$ cat config.mk
export PLATFORM = ihp-sg13g2
export DESIGN_NAME = seq_detect_ctrl
export DESIGN_NICKNAME = d
export VERILOG_FILES = /design/src/rtl/seq_detect_pkg.sv /design/src/rtl/seq_match_core.sv /design/src/rtl/seq_detect_ctrl.sv
export SDC_FILE = /design/constraint.sdc
export NUM_CORES = 1
export LEC_CHECK = 0
export ABC_CLOCK_PERIOD_IN_PS = 3500
export BUFFER_PORTS_ARGS = -buffer_cell sg13g2_buf_2
export CAP_MARGIN = 20
export CORE_ASPECT_RATIO = 1.75
export CORE_UTILIZATION = 30
export DETAILED_ROUTE_END_ITERATION = 10
export GPL_ROUTABILITY_DRIVEN = 0
export PLACE_DENSITY_LB_ADDON = 0.3
export SLEW_MARGIN = 20
export SYNTH_ARGS = -nofsm -noshare
export SYNTH_HDL_FRONTEND = slang
export SYNTH_SLANG_ARGS = --single-unit
$ cat constraint.sdc
create_clock -name clk -period 3.5 [get_ports clk]
set_clock_uncertainty 0.15 [all_clocks]
set_input_delay 0.525 -clock clk [delete_from_list [all_inputs] [get_ports clk]]
set_output_delay 0.525 -clock clk [all_outputs]
set_load 0.05 [all_outputs]
$ cat src/rtl/seq_detect_pkg.sv
// Shared types and default sizes for the serial pattern detector controller.
package seq_detect_pkg;

  localparam int unsigned DEF_PAT_W = 5;
  localparam int unsigned DEF_CNT_W = 8;

  typedef enum logic [1:0] {
    IDLE  = 2'b00,
    ARMED = 2'b01,
    DONE  = 2'b10
  } state_t;

endpackage

$ cat src/rtl/seq_match_core.sv
// Serial pattern matcher: history shift register, fill tracking and comparator.
// hit is combinational and flags that the bit being accepted now completes the pattern.
module seq_match_core
  import seq_detect_pkg::*;
#(
  parameter int unsigned PAT_W = DEF_PAT_W
) (
  input  logic             clk,
  input  logic             reset,
  input  logic             clear,
  input  logic             enable,
  input  logic             din_valid,
  input  logic             din,
  input  logic [PAT_W-1:0] pattern,
  input  logic             overlap,
  output logic             hit
);

  localparam int unsigned FILL_W = $clog2(PAT_W + 1);
  localparam logic [FILL_W-1:0] FILL_FULL = FILL_W'(PAT_W);

  logic [PAT_W-1:0]  history;
  logic [PAT_W-1:0]  history_next;
  logic [FILL_W-1:0] fill;
  logic [FILL_W-1:0] fill_next;
  logic              shift;

  assign shift = enable && din_valid;

  // NOTE: every always_comb output gets a value on every path, otherwise a latch is inferred.
  always_comb begin
    history_next = {history[PAT_W-2:0], din};
    fill_next    = (fill == FILL_FULL) ? fill : fill + FILL_W'(1);
    hit          = shift && (fill_next == FILL_FULL) && (history_next == pattern);
  end

  // NOTE: sequential state is updated with non-blocking assignments only.
  always_ff @(posedge clk or negedge reset) begin
    if (!reset) begin
      history <= '0;
      fill    <= '0;
    end else if (clear) begin
      history <= '0;
      fill    <= '0;
    end else if (shift) begin
      history <= history_next;
      // Non-overlapping mode forces a full refill so no bit is reused.
      fill    <= (hit && !overlap) ? '0 : fill_next;
    end
  end

endmodule

$ cat src/rtl/seq_detect_ctrl.sv
// Run-time controller: config handshake, arm/stop/clear FSM, match counter and sticky irq
// around a single serial pattern matcher.
module seq_detect_ctrl
  import seq_detect_pkg::*;
#(
  parameter int unsigned PAT_W = DEF_PAT_W,
  parameter int unsigned CNT_W = DEF_CNT_W
) (
  input  logic             clk,
  input  logic             reset,
  input  logic             cfg_valid,
  output logic             cfg_ready,
  input  logic [PAT_W-1:0] cfg_pattern,
  input  logic             cfg_overlap,
  input  logic [CNT_W-1:0] cfg_threshold,
  input  logic             start,
  input  logic             stop,
  input  logic             din_valid,
  input  logic             din,
  output logic             match,
  output logic [CNT_W-1:0] match_count,
  output logic             busy,
  output logic             irq,
  input  logic             irq_clr
);

  state_t           state;
  state_t           state_next;
  logic [PAT_W-1:0] pattern_q;
  logic             overlap_q;
  logic [CNT_W-1:0] threshold_q;
  logic [CNT_W-1:0] thr_eff;
  logic [CNT_W-1:0] count_inc;
  logic             start_ok;
  logic             stop_ok;
  logic             clr_ok;
  logic             hit;
  logic             count_hit;
  logic             reached;

  seq_match_core #(.PAT_W(PAT_W)) u_core (
    .clk      (clk),
    .reset    (reset),
    .clear    (start_ok),
    .enable   (state == ARMED),
    .din_valid(din_valid),
    .din      (din),
    .pattern  (pattern_q),
    .overlap  (overlap_q),
    .hit      (hit)
  );

  assign start_ok  = (state == IDLE) && start;
  assign stop_ok   = (state == ARMED) && stop;
  assign clr_ok    = (state == DONE) && irq_clr;
  // stop wins over a same-cycle hit.
  assign count_hit = hit && !stop_ok;
  assign count_inc = (match_count == '1) ? match_count : match_count + CNT_W'(1);
  assign thr_eff   = (threshold_q == '0) ? CNT_W'(1) : threshold_q;
  assign reached   = count_hit && (count_inc >= thr_eff);

  always_ff @(posedge clk or negedge reset) begin
    if (!reset) state <= IDLE;
    else        state <= state_next;
  end

  always_comb begin
    state_next = state;
    unique case (state)
      IDLE:    if (start_ok) state_next = ARMED;
      ARMED: begin
        if (stop_ok)      state_next = IDLE;
        else if (reached) state_next = DONE;
      end
      DONE:    if (clr_ok) state_next = IDLE;
      default: state_next = IDLE;
    endcase
  end

  always_comb begin
    cfg_ready = (state == IDLE);
    busy      = (state == ARMED);
    irq       = (state == DONE);
  end

  always_ff @(posedge clk or negedge reset) begin
    if (!reset) begin
      pattern_q   <= '0;
      overlap_q   <= 1'b0;
      threshold_q <= '0;
      match       <= 1'b0;
      match_count <= '0;
    end else begin
      if ((state == IDLE) && cfg_valid) begin
        pattern_q   <= cfg_pattern;
        overlap_q   <= cfg_overlap;
        threshold_q <= cfg_threshold;
      end
      match <= count_hit;
      if (start_ok)       match_count <= '0;
      else if (count_hit) match_count <= count_inc;
    end
  end

endmodule

=== Word-level counts from Yosys, hierarchy flattened ===
Index checks and enable logic that the tools add are counted.

* Add/subtract/negate cells: 2
* Magnitude comparators: 1
* Equality and inequality tests: 9
* Muxes and demuxes: 15
* Reduce and logical (&&, ||, !) cells: 17

{| class="wikitable"
|+ Operator list
! cell !! count
|-
| $mux 8 || 4
|-
| $mux 3 || 4
|-
| $logic_and 1x1->1 || 10
|-
| $add 8x1->8 const B || 1
|-
| $eq 8x8->1 const B || 1
|-
| $ge 8x8->1 || 1
|-
| $logic_not 8->1 || 1
|-
| $mux 2 || 4
|-
| $mux 4 || 2
|-
| $eq 3x3->1 const B || 2
|-
| $pmux 2 s3 || 1
|-
| $eq 5x5->1 || 1
|-
| $ne 2x1->1 const B || 2
|-
| $reduce_bool 2->1 || 2
|-
| $add 3x1->3 const B || 1
|-
| $ne 3x3->1 const B || 1
|-
| $reduce_and 3->1 || 1
|-
| $eq 2x1->1 const B || 1
|-
| $eq 2x2->1 const B || 1
|-
| $logic_not 1->1 || 2
|-
| $logic_not 2->1 || 1
|}

* Flip-flop bits (word level): 32
* Logic and storage cells: 52

=== Logic depth before layout (Yosys ltp) ===
Gate-level depths: netlist of the first run.

* Word-level depth: 10
* Depth in mapped cells: 7
* Depth with buffers taken out: 6

=== Cells and area by module ===
A second synthesis of the first run with hierarchy kept.

* Cell total of the unflattened synthesis: 205
* Area total of the unflattened synthesis: 3363.8 sq um

{| class="wikitable"
|+ Modules (own cells, without submodules)
! module !! instances !! cells an instance !! area an instance (sq um)
|-
| seq_detect_ctrl || 1 || 160 || 2652.6
|-
| seq_match_core || 1 || 45 || 711.2
|}

=== Worst setup path before layout of the first run ===
OpenSTA, ideal clock, no wires.

* Path kind: input port to flip-flop
* From: input din
* To: register match_count[3]
* Setup time: 0.155 ns
* Data arrival time: 1.230 ns
* Data required time: 3.195 ns
* Path slack: 1.965 ns
* Stages: 6
* Path buffers: 1
* Path through: xor2_1 > nor3_1 > and4_1 > buf_4 > and3_1 > a221oi_1

* Longest elaborated chain between the ends: 4

{| class="wikitable"
|+ RTL lines
! item !! RTL line !! RTL
|-
| start: declaration || seq_detect_ctrl.sv:19 || <nowiki>input logic din,</nowiki>
|-
| $eq 5x5->1 || seq_match_core.sv:34 || <nowiki>hit = shift && (fill_next == FILL_FULL) && (history_next == pattern);</nowiki>
|-
| $logic_and 1x1->1 || seq_match_core.sv:34 ||
|-
| $logic_and 1x1->1 || seq_detect_ctrl.sv:57 || <nowiki>assign count_hit = hit && !stop_ok;</nowiki>
|-
| via count_hit || seq_detect_ctrl.sv:38 || <nowiki>logic count_hit;</nowiki>
|-
| $reduce_bool 2->1 (no source line) || -- ||
|-
| end signal: assignment || seq_detect_ctrl.sv:101 || <nowiki>else if (count_hit) match_count <= count_inc;</nowiki>
|-
| end: declaration || seq_detect_ctrl.sv:21 || <nowiki>output logic [CNT_W-1:0] match_count,</nowiki>
|}

The timed path passes the listed nets, and every way through them passes these cells.
A chain may end at the register's enable or synchronous reset.

=== Worst setup path after layout of the first run ===
* From: register match_count[1]
* To: register state[0]

* Longest elaborated chain between the ends: 6
* Elaborated cells on any way between the ends: 7
* Those cells by class: add/sub: 1; order compare: 1; eq/ne: 2; mux: 1; reduce/logical: 2

{| class="wikitable"
|+ RTL lines
! item !! RTL line !! RTL
|-
| $add 8x1->8 or $eq 8x8->1 (tied branches) || seq_detect_ctrl.sv:58 || <nowiki>assign count_inc = (match_count == '1) ? match_count : match_count + CNT_W'(1);</nowiki>
|-
| $mux 8 * || seq_detect_ctrl.sv:58 ||
|-
| $ge 8x8->1 * || seq_detect_ctrl.sv:60 || <nowiki>assign reached = count_hit && (count_inc >= thr_eff);</nowiki>
|-
| $logic_and 1x1->1 * || seq_detect_ctrl.sv:60 ||
|-
| $ne 3x3->1 (no source line) * || -- ||
|-
| $reduce_and 3->1 (no source line) * || -- ||
|-
| end signal: assignment || seq_detect_ctrl.sv:64 || <nowiki>else state <= state_next;</nowiki>
|-
| end: declaration || seq_detect_ctrl.sv:27 || <nowiki>state_t state;</nowiki>
|}

Mark *: on every way between the ends. The rest lies on a longest branch, timed or not.

==> flow_metrics.py, run 1 <==
metrics = {
    "run_status": {
        "status": "finished, final reports clean",
    },
    "cells_and_area": {
        "areaGrowthSynthToFinish_pct": 13.1,
        "final_nets": 265,
        "antenna_cells": 0,
        "stdcell_area_um2": 3670,
        "layout-drive-gt1-share": 0.187,
        "post-route-util": 0.344,
    },
    "routing": {
        "firstDrtPassIters": 4,
        "viasPerCell": 6.36,
        "route.vias.total": 1532,
        "wl_um": 6670,
        "drtIter0Drc": 88,
        "ant_nets": 0,
        "wl_per_cell_um": 27.7,
        "drc_errors": 0,
    },
    "clock_network": {
        "holdBufCountCts": 0,
        "cts_num_sinks": 32,
        "cts_buffers": 9,
        "path_clk_slew_ns": 0.04,
        "cts_tree": "built",
        "cts_setup_buffers": 0,
        "clock_latency_ns": 0.22,
        "cts_resized": 0,
        "htreeDepth": 3,
        "clockBufferDepth": 2,
        "root_buffer": "buf_4",
    },
    "sta": {
        "slew_headroom": 0.871,
        "max_freq_mhz": 609,
        "worst_pin_slew_ns": 0.324,
        "final-hold-violation-count": 0,
        "rsz0062_at_grt": "false",
        "hold_ws_ns": 0.168,
        "finalSetupViolations": 0,
        "drv_fanout": 0,
        "period_minus_slack_ns": 1.64,
        "fin_crit_sh": 0.469,
        "final.setup.tns_ns": 0,
        "finalMaxSlewViolations": 0,
    },
    "power_and_ir_drop": {
        "leakage_nw": 446,
        "ir_worst_vdd_v": 0.00198,
        "p_per_area_nw_per_um2": 239,
    },
    "setup_path": {
        "critPathArrivalTime_ns": 1.57,
        "critPathMaxStageDelay_ns": 0.29,
        "critPathRequiredTime_ns": 3.43,
        "crit_start": "match_count[1]$_DFFE_PN0P_",
        "r2r-start": "match_count[1]$_DFFE_PN0P_",
        "worst_path_max_delay_cell": "and4_2",
        "crit_chain": "and4_2 -> buf_1 -> and2_2 -> o21ai_1 -> a221oi_1 -> nor3_1 -> a221oi_1",
        "worstSetupStartpointType": "register",
        "critical_path.endpoint_type": "register",
        "criticalPathCategory": "register to register",
        "cp_max_fo": 8,
        "cpMostUsedCell": "a221oi_1",
    },
    "placement": {
        "place.port_buffers": 33,
        "dpl.hpwl_um": 5340,
        "place_area_um2": 3540,
    },
    "hold_path": {
        "hp-class": "register to register",
        "hp-start": "u_core.history[3]$_DFFE_PN0P_",
    },
    "die": {
        "dieArea_um2": 19600,
        "rows": 36,
        "start_util": 0.305,
        "ios": 34,
        "die_w_um": 114,
        "die_height_um": 173,
        "core_um2": 10600,
        "taps": 0,
    },
    "global_routing": {
        "grt_max_degree": 9,
        "grt_overflow": 0,
        "grt_pass1_vias": 1579,
        "antenna_found_initial": 0,
        "grt_pass1_wl_um": 10400,
        "grt_use_total": 0.0511,
    },
    "yosys": {
        "ys_seq_elements": 32,
        "syn_area_um2": 3240,
        "synthCells": 193,
        "yosysUniqueCellTypes": 29,
        "synth.yosys.seq_area_share": 0.484,
        "syn_area_per_cell_um2": 16.8,
        "synthesis.nets": 215,
        "synth-main-ff-cell": "dfrbpq_1",
        "ys_warn_count": 1,
    },
    "job": {
        "cap_violations": 0,
    },
}
[path summary, 6_finish.rpt]
path	to	cells past startpoint	slack, ns
max reg2reg	state[0]$_DFFE_PN0P_	7	1.86
max	state[0]$_DFFE_PN0P_	7	1.86
min	u_core.history[3]$_DFFE_PN0P_	2	0.17
max in group asynchronous	pattern_q[0]$_DFFE_PN0P_	3	2.26
min reg2reg	u_core.history[3]$_DFFE_PN0P_	2	0.17
min in group asynchronous	match_count[1]$_DFFE_PN0P_	1	0.41
[sequential cells by signal, summed over array words and instances (netlist names)]
register and cells:
overlap_q 1, threshold_q 8, state 2, match_count 8, u_core.history 4, u_core.fill 3, pattern_q 5, match 1
[kinds of logic after synthesis]
group,after synthesis,share of synthesized area
flops,32,0.484
buf+inv,18,0.0492
xor+xnor,5,0.0224
simple gates,78,0.219
compound gates,45,0.142
mux,15,0.0845
[where the power goes]
part / total (W) / switching (W) / internal [W]
logic: 0.000115 / 0.0000567 / 0.0000586
clock network: 0.000177 / 0.0000830 / 0.0000938
registers: 0.000585 / 0.0000318 / 0.000553
total: 0.000877 / 0.000171 / 0.000705
[per-stage QoR]
| stage | setup WS, ns | power [W] | std cells |
|---|---|---|---|
| after detailed placement | 1.69 | 0.000707 | 232 |
| after floorplan | 1.96 | 0.000663 | 193 |
| after CTS | 1.84 | 0.000886 | 241 |
| final | 1.86 | 0.000877 | 241 |
| after global placement | 1.73 | 0.000706 | 232 |
| after global routing | 1.68 | 0.000917 | 241 |
[layout make-up]
type / instances / area, um^2
clock buffers: 9 / 131
fillers: 727 / 6980
inverters: 11 / 59.9
multi-input cells: 143 / 1520
flip-flops and latches: 32 / 1570
repair buffers: 46 / 394
[Yosys cell counts (all sizes together), types with 6 or more instances]
cell | instances | share of area
dfrbpq | 32 | 0.48
a21oi | 20 | 0.056
nor2 | 18 | 0.040
mux2 | 15 | 0.085
inv | 11 | 0.018
o21ai | 11 | 0.031
and2 | 10 | 0.029
nor3 | 10 | 0.028
nand2 | 9 | 0.020
nor2b | 8 | 0.022
buf | 7 | 0.031
nand3 | 6 | 0.017
[worst max-delay path, delay by kind of cell (launching register included)]
family	cells	cell delay, ns
simple gates	3	0.53
compound gates	3	0.40
flops	1	0.27
buf+inv	1	0.15
[cell usage in the layout (no fill, tap or decap), types with 9 or more instances in the layout]
cell type and count:
buf_2 33, dfrbpq_1 32, a21oi_1 20, nor2_1 18
mux2_1 14, buf_1 13, inv_1 11, o21ai_1 11
nor3_1 10, and2_1 9, nand2_1 9, buf_4 9
[layer usage]
layer | routed length [um] | track usage | part of all wire | vias up
Metal1 | - | - | - | 806
Metal2 | 4110 | 0.152 | 0.62 | 694
Metal3 | 2290 | 0.0622 | 0.34 | 32
Metal4 | 270 | 0.00122 | 0.040 | 0
Metal5 | 0 | 0 | 0 | -
Power figures use the tool's default switching activity.
==> inputs of run 2 (changes only) <==
- ABC_CLOCK_PERIOD_IN_PS: 3500 -> 1700
- clock period: 3.5 -> 1.7 ns (I/O delays scaled with it)
==> flow_metrics.py, run 2 (synthesized netlist as in run 1, its figures left out) <==
metrics = {
    "run_status": {
        "status": "finished, final reports clean",
    },
    "routing": {
        "wl_per_cell_um": 27.1,
        "viasPerCell": 6.30,
        "drtIter0Drc": 83,
        "ant_nets": 0,
        "drc_errors": 0,
        "wl_metal3_um": 2330,
        "metal2Wirelength_um": 4090,
        "firstDrtPassIters": 4,
        "wl_um": 6660,
        "route.vias.total": 1549,
        "wl_metal4_um": 242,
    },
    "clock_network": {
        "path_clk_slew_ns": 0.04,
        "cts_tree": "built",
        "clockBufferDepth": 2,
        "cts_setup_buffers": 0,
        "root_buffer": "buf_4",
        "htreeDepth": 3,
        "cts_resized": 0,
        "cts_num_sinks": 32,
        "clock_latency_ns": 0.22,
        "holdBufCountCts": 0,
        "cts_buffers": 9,
    },
    "hold_path": {
        "min_path_cells": 2,
        "hp-class": "input pin to register",
    },
    "die": {
        "rows": 36,
        "core_um2": 10600,
        "die_height_um": 173,
        "dieArea_um2": 19600,
        "ios": 34,
        "taps": 0,
        "die_w_um": 114,
        "start_util": 0.305,
    },
    "placement": {
        "place.port_buffers": 33,
        "placed_cells": 237,
        "dpl.hpwl_um": 5370,
    },
    "sta": {
        "hold_ws_ns": 0.0744,
        "final.setup.tns_ns": 0,
        "drv_fanout": 0,
        "finalSetupViolations": 0,
        "slew_headroom": 0.912,
        "max_freq_mhz": 681,
        "finalMaxSlewViolations": 0,
        "worst_pin_slew_ns": 0.221,
        "final-hold-violation-count": 0,
        "fin_crit_sh": 0.863,
        "period_minus_slack_ns": 1.47,
        "rsz0062_at_grt": "false",
    },
    "global_routing": {
        "grt_overflow": 0,
        "grt_use_total": 0.0504,
        "grt_max_degree": 9,
        "grt_pass1_wl_um": 10200,
        "antenna_found_initial": 0,
        "grt_pass1_vias": 1541,
    },
    "setup_path": {
        "critical_path.endpoint_type": "register",
        "critPathTopFamily": "compound AO/OA/AOI/OAI gates",
        "worstSetupStartpointType": "register",
        "cpMostUsedCell": "o21ai_1",
        "crit_chain": "and4_2 -> buf_2 -> nand4_1 -> o21ai_1 -> a21oi_1 -> o21ai_1 -> a21o_1",
        "crit_buf_inv": 1,
        "r2r_cells": 7,
        "critPathRequiredTime_ns": 1.65,
        "worst_path_max_delay_cell": "and4_2",
        "critPathMaxStageDelay_ns": 0.26,
        "cp.depth": 7,
        "critPathArrivalTime_ns": 1.42,
        "cp_max_fo": 7,
        "criticalPathCategory": "register to register",
    },
    "cells_and_area": {
        "multi_input_area_um2": 1520,
        "fillCellCount": 708,
        "final_cell_mix": "35 x buf_2, 32 x dfrbpq_1, 20 x a21oi_1, 18 x nor2_1, 16 x buf_1",
        "post-route-util": 0.348,
        "final_nets": 270,
        "layout-drive-gt1-share": 0.191,
        "areaGrowthSynthToFinish_pct": 14.3,
        "antenna_cells": 0,
        "layout.cells.non_filler": 246,
        "regArea_um2": 1570,
        "final_common_cell": "buf_2",
        "reg_top3": "match_count x8, threshold_q x8, pattern_q x5",
    },
    "power_and_ir_drop": {
        "leakage_nw": 445,
        "p_per_area_nw_per_um2": 489,
        "ir_worst_vdd_v": 0.00278,
    },
    "job": {
        "cap_violations": 0,
    },
}
[run 2: changes by cell type in the layout (fill, tap and decap cells not counted), sizes merged]
| cell | delta |
|---|---|
| buf | +5 |
[run 2: worst reg2reg max path: cells and delay by family (launching register included)]
family,cells,stage delay (ns)
simple gates,2,0.38
buf+inv,1,0.14
compound gates,4,0.44
flops,1,0.24
[run 2: worst paths after layout]
kind	from	endpoint	slack (ns)
min	start	match_count[6]$_DFFE_PN0P_	0.07
min in group asynchronous	reset	u_core.history[1]$_DFFE_PN0P_	0.12
max in group asynchronous	reset	u_core.history[0]$_DFFE_PN0P_	0.98
max	match_count[0]$_DFFE_PN0P_	state[1]$_DFFE_PN0P_	0.23
min reg2reg	u_core.history[3]$_DFFE_PN0P_	u_core.history[3]$_DFFE_PN0P_	0.16
max reg2reg	match_count[0]$_DFFE_PN0P_	state[1]$_DFFE_PN0P_	0.23
[run 2: area by class of cell]
| cell class | count | share of cell area |
|---|---|---|
| timing repair buffer | 51 | 0.117 |
| sequential | 32 | 0.423 |
| clock buffer | 9 | 0.0352 |
| inverter | 11 | 0.0162 |
| multi-input combinational | 143 | 0.409 |
[run 2: report_power, final]
part	internal [W]	switching (W)
clock network	0.000193	0.000175
registers	0.00114	0.0000641
logic	0.000123	0.000119
total	0.00145	0.000358
[run 2: layer usage]
layer / global-route usage / up-vias / part of all wire
Metal5: 0 / - / 0
Metal3: 0.0639 / 36 / 0.35
Metal2: 0.145 / 697 / 0.61
Metal1: - / 816 / -
Metal4: 0.00219 / 0 / 0.036
[run 2: per-stage QoR]
stage | total power (W) | area, um^2 | worst slack (ns)
5_1_grt | 0.00189 | 3710 | 0.146
4_1_cts | 0.00183 | 3710 | 0.230
6_report | 0.00181 | 3710 | 0.232
2_1_floorplan | 0.00137 | 3240 | 0.228
3_5_place_dp | 0.00146 | 3580 | 0.225
3_3_place_gp | 0.00146 | 3580 | 0.236
==> inputs of run 3 (changes only) <==
- ABC_CLOCK_PERIOD_IN_PS: 1700 -> 1800
- clock period: 1.7 -> 1.8 ns (I/O delays scaled with it)
==> flow_metrics.py, run 3 (synthesized netlist as in run 1, its figures left out) <==
metrics = {
    "hold_path": {
        "hp-start": "start",
        "hp-class": "input pin to register",
    },
    "routing": {
        "maxUsedRoutingLayer": "Metal4",
        "route.vias.total": 1538,
        "drc_errors": 0,
        "wl_um": 6620,
        "wl_per_cell_um": 27.1,
        "wl_metal4_um": 469,
        "viasPerCell": 6.30,
        "drtIter0Drc": 119,
        "metal2Wirelength_um": 3910,
        "ant_nets": 0,
        "firstDrtPassIters": 4,
        "wl_metal3_um": 2240,
    },
    "sta": {
        "max_freq_mhz": 669,
        "final.setup.tns_ns": 0,
        "finalMaxSlewViolations": 0,
        "slew_headroom": 0.887,
        "drv_fanout": 0,
        "final-hold-violation-count": 0,
        "fin_crit_sh": 0.831,
        "rsz0062_at_grt": "false",
        "hold_ws_ns": 0.0832,
        "finalSetupViolations": 0,
        "period_minus_slack_ns": 1.50,
        "worst_pin_slew_ns": 0.283,
    },
    "placement": {
        "place.port_buffers": 33,
        "dpl.hpwl_um": 5320,
    },
    "setup_path": {
        "crit_start": "match_count[1]$_DFFE_PN0P_",
        "criticalPathCategory": "register to register",
        "cp_max_fo": 8,
        "r2r-start": "match_count[1]$_DFFE_PN0P_",
        "crit_buf_inv": 1,
        "critPathTopFamily": "simple AND/OR/NAND/NOR gates",
        "crit_chain": "and4_2 -> buf_1 -> a21oi_1 -> o21ai_1 -> nand3_1 -> nor3_1 -> a221oi_1",
        "critPathArrivalTime_ns": 1.43,
        "critPathRequiredTime_ns": 1.74,
        "worstSetupStartpointType": "register",
        "critical_path.endpoint_type": "register",
        "worst_path_max_delay_cell": "and4_2",
        "critPathMaxStageDelay_ns": 0.26,
    },
    "clock_network": {
        "cts_buffers": 9,
        "cts_tree": "built",
        "root_buffer": "buf_4",
        "holdBufCountCts": 0,
        "cts_num_sinks": 32,
        "cts_setup_buffers": 0,
        "cts_resized": 0,
        "clockBufferDepth": 2,
        "htreeDepth": 3,
        "path_clk_slew_ns": 0.04,
        "clock_latency_ns": 0.23,
    },
    "cells_and_area": {
        "final_cell_mix": "33 x buf_2, 32 x dfrbpq_1, 20 x a21oi_1, 18 x nor2_1, 16 x buf_1",
        "final_nets": 268,
        "layout-drive-gt1-share": 0.184,
        "antenna_cells": 0,
        "final_common_cell": "buf_2",
        "areaGrowthSynthToFinish_pct": 13.8,
        "reg_top3": "match_count x8, threshold_q x8, pattern_q x5",
    },
    "power_and_ir_drop": {
        "p_total_w": 0.00171,
        "ir_worst_vdd_v": 0.00297,
        "p_per_area_nw_per_um2": 463,
        "leakage_nw": 449,
    },
    "global_routing": {
        "grt_pass1_vias": 1537,
        "grt_overflow": 0,
        "antenna_found_initial": 0,
        "grt_max_degree": 9,
        "grt_pass1_wl_um": 10200,
        "grt_use_total": 0.0501,
    },
    "die": {
        "start_util": 0.305,
        "core_um2": 10600,
        "taps": 0,
        "die_w_um": 114,
        "ios": 34,
        "dieArea_um2": 19600,
        "rows": 36,
        "die_height_um": 173,
    },
    "job": {
        "cap_violations": 0,
    },
    "run_status": {
        "status": "finished, final reports clean",
    },
}
run 3: cell types whose count changed in the layout (fill, tap and decap cells not counted), sizes merged:
cell,delta
buf,-2
run 3: area by class of cell:
cell class              count  area (um^2)
fillers                   705         6960
clock buffers               9          131
inverters                  11         59.9
repair buffers             49          415
flip-flops and latches     32         1570
multi-input cells         143         1520
run 3: path summary, 6_finish.rpt:
check                           slack (ns)                             to  cells after the start
worst max register to register        0.30           state[0]$_DFFE_PN0P_                      7
worst min register to register        0.16  u_core.history[3]$_DFFE_PN0P_                      2
max in group asynchronous             0.94     u_core.fill[2]$_DFFE_PN0P_                      3
worst max-delay path                  0.30           state[0]$_DFFE_PN0P_                      7
worst min-delay path                  0.08     match_count[6]$_DFFE_PN0P_                      2
min in group asynchronous             0.15     match_count[5]$_DFFE_PN0P_                      1
run 3: layer usage:
metal,GRT usage,vias up
Metal4,0.00438,0
Metal5,0,-
Metal1,-,816
Metal2,0.149,669
Metal3,0.0582,53
run 3: per-stage QoR:
step	instances	cell area, um^2	util	setup slack, ns
final	244	3690	0.346	0.305
after detailed placement	235	3560	0.334	0.270
after floorplan	193	3240	-	0.328
after global routing	244	3690	0.346	0.210
after global placement	235	3560	0.334	0.296
after CTS	244	3690	0.346	0.336
run 3: worst reg2reg max path, stage by stage, from the launching register on:
cell	delay, ns
dfrbpq_1	0.25
and4_2	0.26
buf_1	0.15
a21oi_1	0.09
o21ai_1	0.11
nand3_1	0.13
nor3_1	0.11
a221oi_1	0.10
run 3: power breakdown:
part	internal [W]	switching (W)
sequential	0.00108	0.0000589
clock	0.000182	0.000166
combinational	0.000115	0.000112
